===== src/rtl/irq_pkg.sv =====
// Shared constants and helpers for the 65C02 interrupt controller.
// Register offsets, mode encodings and the vector priority encoder.
package irq_pkg;

   localparam logic [1:0] REG_STATUS = 2'd0;
   localparam logic [1:0] REG_ENABLE = 2'd1;
   localparam logic [1:0] REG_MODE   = 2'd2;
   localparam logic [1:0] REG_VECTOR = 2'd3;

   localparam logic MODE_LEVEL = 1'b0;
   localparam logic MODE_EDGE  = 1'b1;

   localparam logic [7:0] VEC_NONE = 8'h80;

   // Lowest-numbered active request wins; VEC_NONE when nothing is requesting.
   function automatic logic [7:0] lowest_vec(input logic [7:0] req);
      logic [7:0] vec;
      vec = VEC_NONE;
      casez (req)
         8'b???????1: vec = 8'h00;
         8'b??????10: vec = 8'h01;
         8'b?????100: vec = 8'h02;
         8'b????1000: vec = 8'h03;
         8'b???10000: vec = 8'h04;
         8'b??100000: vec = 8'h05;
         8'b?1000000: vec = 8'h06;
         8'b10000000: vec = 8'h07;
         default:     vec = VEC_NONE;
      endcase
      return vec;
   endfunction

endpackage


===== src/rtl/irq_ctl_sync_edge.sv =====
// Multi-stage synchronizer for one asynchronous request line, plus a
// one-flop history so the rising edge of the synchronized level is visible.
module sync_edge #(
   parameter int SYNC = 2
) (
   input  logic clk,
   input  logic RST,
   input  logic din,
   output logic lvl,
   output logic rise
);

   logic [SYNC-1:0] sync_r;
   logic            prev_r;

   // Shift the raw input through the synchronizer and remember the last level.
   always_ff @(posedge clk) begin
      if (!RST) begin
         sync_r <= {SYNC{1'b0}};
         prev_r <= 1'b0;
      end else begin
         sync_r <= {sync_r[SYNC-2:0], din};
         prev_r <= sync_r[SYNC-1];
      end
   end

   assign lvl  = sync_r[SYNC-1];
   assign rise = sync_r[SYNC-1] & ~prev_r;

endmodule


===== src/rtl/irq_ctl.sv =====
// Interrupt controller in front of the 65C02: synchronizes eight sources and
// NMI, latches or passes them per MODE, and exposes STATUS/ENABLE/MODE/VECTOR.
module irq_ctl
   import irq_pkg::*;
#(
   parameter logic [15:0] BASE = 16'hFE00,
   parameter int          SYNC = 2
) (
   input  logic        clk,
   input  logic        RST,
   input  logic [15:0] AD,
   input  logic [7:0]  DO,
   input  logic        WE,
   input  logic [7:0]  SRC,
   input  logic        NMI_IN,
   output logic [7:0]  RD,
   output logic        RD_VLD,
   output logic        IRQ,
   output logic        NMI
);

   logic [7:0] lvl_s;
   logic [7:0] rise_s;
   logic       nmi_lvl_unused_s;
   logic       nmi_rise_s;

   logic       hit_s;
   logic       wr_s;
   logic       rd_s;
   logic [1:0] off_s;
   logic [7:0] status_clr_s;
   logic       vec_ack_s;
   logic [7:0] pend_nxt_s;
   logic [7:0] rd_mux_s;

   logic [7:0] pend_r;
   logic [7:0] enable_r;
   logic [7:0] mode_r;
   logic       nmi_r;
   logic       irq_r;
   logic [7:0] rd_r;
   logic       rd_vld_r;

   for (genvar n = 0; n < 8; n++) begin : g_src
      sync_edge #(.SYNC(SYNC)) u_sync (
         .clk  (clk),
         .RST  (RST),
         .din  (SRC[n]),
         .lvl  (lvl_s[n]),
         .rise (rise_s[n])
      );
   end

   sync_edge #(.SYNC(SYNC)) u_nmi_sync (
      .clk  (clk),
      .RST  (RST),
      .din  (NMI_IN),
      .lvl  (nmi_lvl_unused_s),
      .rise (nmi_rise_s)
   );

   assign hit_s        = (AD[15:2] == BASE[15:2]);
   assign off_s        = AD[1:0];
   assign wr_s         = hit_s & WE;
   assign rd_s         = hit_s & ~WE;
   assign status_clr_s = (wr_s && (off_s == REG_STATUS)) ? DO : 8'h00;
   assign vec_ack_s    = wr_s && (off_s == REG_VECTOR);

   // A fresh edge beats a same-cycle STATUS clear; level sources just follow
   // the synchronized input, which also drops any bit latched in edge mode.
   assign pend_nxt_s = (mode_r & (rise_s | (pend_r & ~status_clr_s)))
                     | (~mode_r & lvl_s);

   // Read data selection for the addressed register.
   always_comb begin
      rd_mux_s = 8'h00;
      case (off_s)
         REG_STATUS: rd_mux_s = pend_r;
         REG_ENABLE: rd_mux_s = enable_r;
         REG_MODE:   rd_mux_s = mode_r;
         REG_VECTOR: rd_mux_s = lowest_vec(pend_r & enable_r);
         default:    rd_mux_s = 8'h00;
      endcase
   end

   // Pending vector, NMI latch and the registered IRQ request.
   always_ff @(posedge clk) begin
      if (!RST) begin
         pend_r <= 8'h00;
         nmi_r  <= 1'b0;
         irq_r  <= 1'b0;
      end else begin
         pend_r <= pend_nxt_s;
         nmi_r  <= nmi_rise_s | (nmi_r & ~vec_ack_s);
         irq_r  <= |(pend_r & enable_r);
      end
   end

   // Software-writable ENABLE and MODE registers.
   always_ff @(posedge clk) begin
      if (!RST) begin
         enable_r <= 8'h00;
         mode_r   <= {8{MODE_LEVEL}};
      end else begin
         if (wr_s && (off_s == REG_ENABLE)) begin
            enable_r <= DO;
         end
         if (wr_s && (off_s == REG_MODE)) begin
            mode_r <= DO;
         end
      end
   end

   // Read port: one-cycle latency to line up with the core's DI sampling.
   always_ff @(posedge clk) begin
      if (!RST) begin
         rd_r     <= 8'h00;
         rd_vld_r <= 1'b0;
      end else begin
         rd_vld_r <= rd_s;
         if (rd_s) begin
            rd_r <= rd_mux_s;
         end
      end
   end

   assign RD     = rd_r;
   assign RD_VLD = rd_vld_r;
   assign IRQ    = irq_r;
   assign NMI    = nmi_r;

endmodule


===== config.mk =====
export PLATFORM = asap7
export DESIGN_NAME = irq_ctl
export DESIGN_NICKNAME = d
export VERILOG_FILES = /design/src/rtl/irq_pkg.sv /design/src/rtl/irq_ctl_sync_edge.sv /design/src/rtl/irq_ctl.sv
export SDC_FILE = /design/constraint.sdc
export NUM_CORES = 1
export LEC_CHECK = 0
export BUFFER_PORTS_ARGS = -buffer_cell BUFx2_ASAP7_75t_R
export CAP_MARGIN = 15
export CORE_ASPECT_RATIO = 0.7
export CORE_MARGIN = 3
export CORE_UTILIZATION = 58
export CORNER = TC
export CTS_BUF_LIST = BUFx8_ASAP7_75t_R
export DETAILED_ROUTE_END_ITERATION = 10
export PLACE_DENSITY_LB_ADDON = 0.3
export SETUP_SLACK_MARGIN = 20.0
export SYNTH_ARGS = -nofsm -noshare
export SYNTH_HDL_FRONTEND = slang
export SYNTH_SLANG_ARGS = --single-unit

===== constraint.sdc =====
# times in ps, capacitances in fF
create_clock -name clk -period 230 [get_ports clk]
set_input_delay 0 -clock clk [delete_from_list [all_inputs] [get_ports clk]]
set_output_delay 0 -clock clk [all_outputs]
set_load 2 [all_outputs]

==> metrics, run 1 <==
status completed; number of global-route vias before repair 2658; die height 12.8 µm; Post-synth top flop DFFHQNx1; row count 24; htree depth 3; synth cell count leaders DFFHQNx1, INVx1, NAND2x1, NOR2x1, OA211x2; Async SR Flop Fraction 0%; critical path fanouts, max 5; clock-pin transition on the worst setup and hold timing paths approximately 16 ps; share of cells above drive strength 1 approximately half; first-pass GRT wire length about 1300 µm; Fill cells about 280; RSZ-0062 raised after global routing yes; syn_area_per_cell ~0.14 µm²; drt pass-1 iters 4; Total Neg Setup Slack 0 ps; RD Place Congestion around 0.56; hold slack between 1 and 1.5 ps; CTS tree done; post-synth top area share 46.8%; post-synthesis cell count 282; die width around 16 µm; M4 WL 123 µm; clock latency on the worst-skew pair 53 ps; DRC viols 0; Global Route Usage Sum between 5 and 6%; Setup violations, final 0; WS Path Type register to register; Netlist Area Pre-Place between 30 and 40 µm²; root buffer cell BUFx8; crit path launch type register; Final Critical Period between 200 and 250 ps; Pins Over Slew Limit 0; Synth-to-Final Area Change 29.1%; CP required between 200 and 300 ps; Die ar. 202 µm²; pin slew with the least headroom to its limit between 60 and 70 ps; Slew HR around four fifths; nets@finish 430; data arrival time of the critical path roughly 270 ps; antenna cells 0; Peak VDD IR ~0.0038 V; clk buf depth 2; YS warnings 1; total grt overflow 0; HPWL after DPL 602 µm; most frequent cell after synthesis DFFHQNx1; clk_skew approximately 3.1 ps; WL/cell ~1.9 µm; worst min path class input port to register; largest net degree at the start of global routing 38; DR iter-0 viols 59; Via Count 2925; sequential element share of the synthesized area between 40% and 50%; Syn Nets ~320; Peak Freq roughly 4.5 GHz; I/O Pins 47; Final Hold Viols 0; Clock Sinks between 60 and 70; top sig layer M5; Port Buf Inserts 46; count of cell types in the netlist 29; pwr dens about 14000 nW/µm²; WL M3 345 µm; antenna viol nets, final 0; cell accounting for the most synthesized area DFFHQNx1; Pwr Total 692 µW; Pleak between 0.04 and 0.05 µW; top post-synthesis cells by area DFFHQNx1, OA211x2, NAND2x1; FF+latch count, synth 62; Initial Util between 60% and 70%; CTS Buf Count 9; max-cap viol count 0; DRT M2 WL roughly 350 µm; Final Cycle Share between 90 and 100%; Avg Vias per Cell roughly 6.5; total wire length ~850 µm; Setup crit end kind register; total core area 63.0 µm²
## layout by cell type (no fill, tap or decap), types with 2 or more instances in the layout
cell type and n:
AND2x2 18, INVx3 2, AO21x1 12, AOI21x1 2
AND4x1 2, AND5x1 2, BUFx3 22, BUFx8 11
OR3x1 10, NOR2x1 25, OA21x2 9, OA211x2 24
AO32x1 3, OA22x2 7, AND3x1 11, BUFx2 90
OR5x1 3, NAND2x1 25, BUFx6f 4, INVx1 31
DFFHQNx1 62, OAI21x1 9, OR2x2 4, OA222x2 2
## logic make-up after synthesis
| kind of cell | synth area share [%] |
|---|---|
| AOI/OAI and AO/OA | 20.5 |
| buffers and inverters | 7.90 |
| and+or+nand+nor | 24.7 |
| DFF | 46.8 |
## state kept, by name, summed over array words and instances (netlist names)
name,flops
RD_VLD,1
g_src.u_sync.sync_r,16
enable_r,8
pend_r,8
mode_r,8
RD,8
g_src.u_sync.prev_r,8
u_nmi_sync.prev_r,1
u_nmi_sync.sync_r,2
NMI,1
IRQ,1
## path summary, 6_finish.rpt
path | start | to | slack [ps] | cells past startpoint
min reg2reg | u_nmi_sync.sync_r[0] | u_nmi_sync.sync_r[1] | 48 | 1
max | pend_r[2] | RD[0] | 7 | 5
max reg2reg | pend_r[2] | RD[0] | 7 | 5
min | RST | g_src[5].u_sync.sync_r[1] | 1 | 4
## worst max-delay path, stage by stage (launching register included)
cell	delay, ps
DFFHQNx1	67
OA22x2	36
AND4x1	20
OA211x2	36
OR3x1	29
AO32x1	29
## final cells by class
cell class	count	area (µm²)	share of cell area [%]
tap	48	1.40	2.81
inverter	31	1.40	2.81
timing repair buffer	116	9.07	18.2
sequential	62	18.1	36.3
clock buffer	11	1.92	3.86
multi-input combinational	174	17.5	35.2
clock inverter	5	0.408	0.820
## routing by layer
| layer | up-vias | GRT usage, % |
|---|---|---|
| M2 | 1521 | 11.8 |
| M7 | - | 0 |
| M1 | 1186 | - |
| M3 | 193 | 8.55 |
| M4 | 25 | 3.29 |
| M5 | 0 | 1.47 |
| M6 | 0 | 0 |
## report_power, final
part	switching [µW]	total, µW	leakage (µW)	internal, µW
Clock	130	301	0.00309	171
Sequential	3.52	330	0.0137	327
Combinational	27.1	60.4	0.0313	33.3
Total	161	692	0.0481	531
## per-stage QoR
| stage | instance area, µm² | util (%) | instances | setup slack (ps) |
|---|---|---|---|---|
| after floorplan | 38.7 | - | 282 | 8.70 |
| after global placement | 43.8 | 69.6 | 382 | 2.61 |
| after detailed placement | 43.8 | 69.6 | 382 | -0.409 |
| after CTS | 49.5 | 78.7 | 444 | 9.18 |
| after global routing | 49.8 | 79.1 | 447 | 4.79 |
| final | 49.8 | 79.1 | 447 | 6.74 |
## timing repair
| item | in CTS | in global routing |
|---|---|---|
| setup buffers | 2 | 3 |
| endpoints found under the hold margin | 33 | 0 |
| endpoints found under the setup margin | 3 | 3 |
| pin swaps | 4 | 1 |
| hold buffers | 44 | 0 |
| resized for setup | 0 | 0 |
Power figures use the tool's default switching activity.
==> run 2: changes to the inputs <==
--- a/config.mk
+++ b/config.mk
@@ -7,9 +7,11 @@
 export LEC_CHECK = 0
 export BUFFER_PORTS_ARGS = -buffer_cell BUFx2_ASAP7_75t_R
 export CAP_MARGIN = 15
+export CELL_PAD_IN_SITES_DETAIL_PLACEMENT = 1
+export CELL_PAD_IN_SITES_GLOBAL_PLACEMENT = 1
 export CORE_ASPECT_RATIO = 0.7
 export CORE_MARGIN = 3
-export CORE_UTILIZATION = 58
+export CORE_UTILIZATION = 46
 export CORNER = TC
 export CTS_BUF_LIST = BUFx8_ASAP7_75t_R
 export DETAILED_ROUTE_END_ITERATION = 10
==> constraint.sdc (replaced) <==
# times in ps, capacitances in fF
create_clock -name clk -period 230 [get_ports clk]
set_input_delay 0 -clock clk [delete_from_list [all_inputs] [get_ports clk]]
set_output_delay 0 -clock clk [all_outputs]
set_load 5 [all_outputs]
==> run 2 against run 1 <==
Net effect: worst setup slack got worse by 2.2 ps; combinational power barely moved; sequential cell count did not move; power fell by 2.2%; critical path depth did not move; cell count rose by 0.67%; sequential power barely moved; global-route usage barely moved; clock-buffer cell count fell by 2; first-iteration DRC count rose by 120%; clock skew rose by 0.090 ps; maximum frequency fell by 0.97%; critical path type unchanged; largest cell class unchanged; largest power group unchanged.
==> metrics, run 2 (same netlist as run 1, synthesis figures left out) <==
clk buf depth 2 (unchanged); first-pass GRT wire length 1470 µm (was 1300 µm); Worst Hold Path EP pend_r[1] (was g_src[5].u_sync.sync_r[1]); root buffer cell BUFx8 (unchanged); antenna cells 0 (unchanged); number of buffers and inverters on the critical path 0 (unchanged); Peak Freq 4.44 GHz (was 4.48 GHz); CTS Buf Count 9 (unchanged); worst min path class input port to register (unchanged); non-filler cells, final 450 (was 447); Peak VDD IR 0.00661 V (was 0.00381 V); WL M3 437 µm (was 345 µm); R2R depth 5 (unchanged); share of cells above drive strength 1 49.2% (was 49.6%); r2r endpoint RD[0] (unchanged); FF-to-FF Start pend_r[2] (unchanged); min setup slack post-route 4.55 ps (was 6.74 ps); DR iter-0 viols 128 (was 59); CP required 278 ps (about the same); nets@finish 427 (was 430); Placed Area 43.8 µm² (about the same); die height 13.7 µm (was 12.8 µm); Largest register FFs 16 (unchanged); DRC viols 0 (unchanged); clock latency on the worst-skew pair 54 ps (was 53 ps); largest net degree at the start of global routing 38 (unchanged); Most flops, register g_src.u_sync.sync_r (unchanged); Pleak 0.0472 µW (was 0.0481 µW); Via Count 2939 (was 2925); setup slack, reg-to-reg 5 ps (was 7 ps); Final Cycle Share 98.0% (was 97.1%); RSZ-0062 raised after global routing yes (unchanged); WL/cell 2.12 µm (was 1.89 µm); pwr dens 13700 nW/µm² (was 13900 nW/µm²); pin slew with the least headroom to its limit 94.9 ps (was 69.8 ps); crit path cell chain OA22x2 > AND4x1 > OA211x2 > OR3x1 > AO32x1 (unchanged); antenna viol nets, final 0 (unchanged); Slew HR 70.4% (was 78.2%); Setup violations, final 0 (unchanged); WHS Path Cells 4 (unchanged); drt pass-1 iters 3 (was 4); Global Route Usage Sum 5.07% (was 5.12%); total grt overflow 0 (unchanged); RD Place Congestion 0.533 (was 0.563); crit path launch type register (unchanged); CP max-delay cell DFFHQNx1 (unchanged); WS Path Type register to register (unchanged); hold slack 1.16 ps (was 1.46 ps); net load switching power 170 µW (was 161 µW); clock-pin transition on the worst setup and hold timing paths 15 ps (was 16 ps); post-route cell area 49.5 µm² (was 49.8 µm²); Final Critical Period 225 ps (was 223 ps); Initial Util 48.5% (was 61.3%); Port Buf Inserts 46 (unchanged); max-cap viol count 0 (unchanged); number of cells on the critical path 5 (unchanged); I/O Pins 47 (unchanged); critical path fanouts, max 5 (unchanged); highest-count cells in the layout ignoring fill and taps BUFx2, DFFHQNx1, INVx1, NAND2x1, NOR2x1 (unchanged); data arrival time of the critical path 273 ps (was 271 ps); Final Hold Viols 0 (unchanged); CTS tree done (unchanged); status completed (unchanged); Switching Share 25.1% (was 23.2%); die width 16.9 µm (was 15.7 µm); clk_skew 3.23 ps (was 3.14 ps); Setup crit end kind register (unchanged); clock network power share 42.3% (was 43.6%); most common cell after layout, fill and taps aside BUFx2 (unchanged); Clock Sinks 62 (unchanged); Pins Over Slew Limit 0 (unchanged); placed cell count 386 (was 382); CP top delay family compound AO/OA/AOI/OAI gates (unchanged); P_int 507 µW (was 531 µW); HPWL after DPL 672 µm (was 602 µm); total wire length 956 µm (was 845 µm); Setup Slack @ Placement -3.12 ps (was -0.409 ps); sequential share of power 48.7% (was 47.7%); M4 WL 98 µm (was 123 µm); Max stage delay on crit path 69 ps (was 67 ps); row count 27 (was 24); total core area 79.5 µm² (was 63.0 µm²); htree depth 3 (unchanged); number of global-route vias before repair 2880 (was 2658); Logic pwr share 8.9% (was 8.7%); Hold Startpoint DO[1] (was RST); Die ar. 232 µm² (was 202 µm²); DRT M2 WL 366 µm (was 351 µm); Synth-to-Final Area Change 28.3% (was 29.1%); Avg Vias per Cell 6.53 (was 6.54)
[run 2: worst reg2reg max path: cells and delay by family (launching register included)]
kind / cells / stage delay (ps)
AO/OA/AOI/OAI: 3 / 102
flip-flops: 1 / 69
AND/OR/NAND/NOR: 2 / 50
[run 2: cell type report]
type,count,area [µm²]
fillers,603,30.0
flip-flops and latches,62,18.1
multi-input cells,174,17.5
repair buffers,113,8.73
clock buffers,9,1.57
well taps,54,1.57
inverters,31,1.40
clock inverters,7,0.612
[run 2: metal layers]
layer  vias to the layer above  track usage (%)  share of wire [%]
M1                        1180                -                  -
M3                         147             9.49                 46
M7                           -                0                  0
M4                          35             2.99                 10
M6                           0                0                  0
M5                           0             2.06                5.6
M2                        1577             10.3                 38
[run 2: how the worst max path moves through the flow]
| stage | startpoint | to | slack, ps |
|---|---|---|---|
| 2_1_floorplan | AD[4] | mode_r[4] | 9 |
| 3_3_place_gp | AD[4] | mode_r[5] | 0.8 |
| 3_5_place_dp | AD[4] | mode_r[4] | -3 |
| 4_1_cts | pend_r[1] | RD[0] | 8 |
| 5_1_grt | pend_r[2] | RD[0] | 0.01 |
| 6_report | pend_r[2] | RD[0] | 5 |
[run 2: repair_timing]
| item | CTS | global route |
|---|---|---|
| setup buffers | 3 | 0 |
| hold buffers | 44 | 1 |
| gates resized for setup | 0 | 0 |
| hold endpoints to repair | 36 | 1 |
| pin swaps | 2 | 8 |
| setup endpoints to repair | 3 | 3 |
[run 2: through the flow]
stage                     setup TNS [ps]  total power [µW]  util, %
after floorplan                        0               368        -
after global placement                 0               386     55.0
after detailed placement           -13.9               387     55.0
after CTS                              0               678     62.2
after global routing                   0               694     62.2
final                                  0               677     62.2
[run 2: power by group through the flow]
stage          sequential (µW)  clock (µW)  combinational [µW]
3_5_place_dp               340           0                47.2
5_1_grt                    330         301                63.5
6_report                   330         286                60.5
4_1_cts                    330         288                59.4
3_3_place_gp               340           0                46.5
2_1_floorplan              340           0                28.4
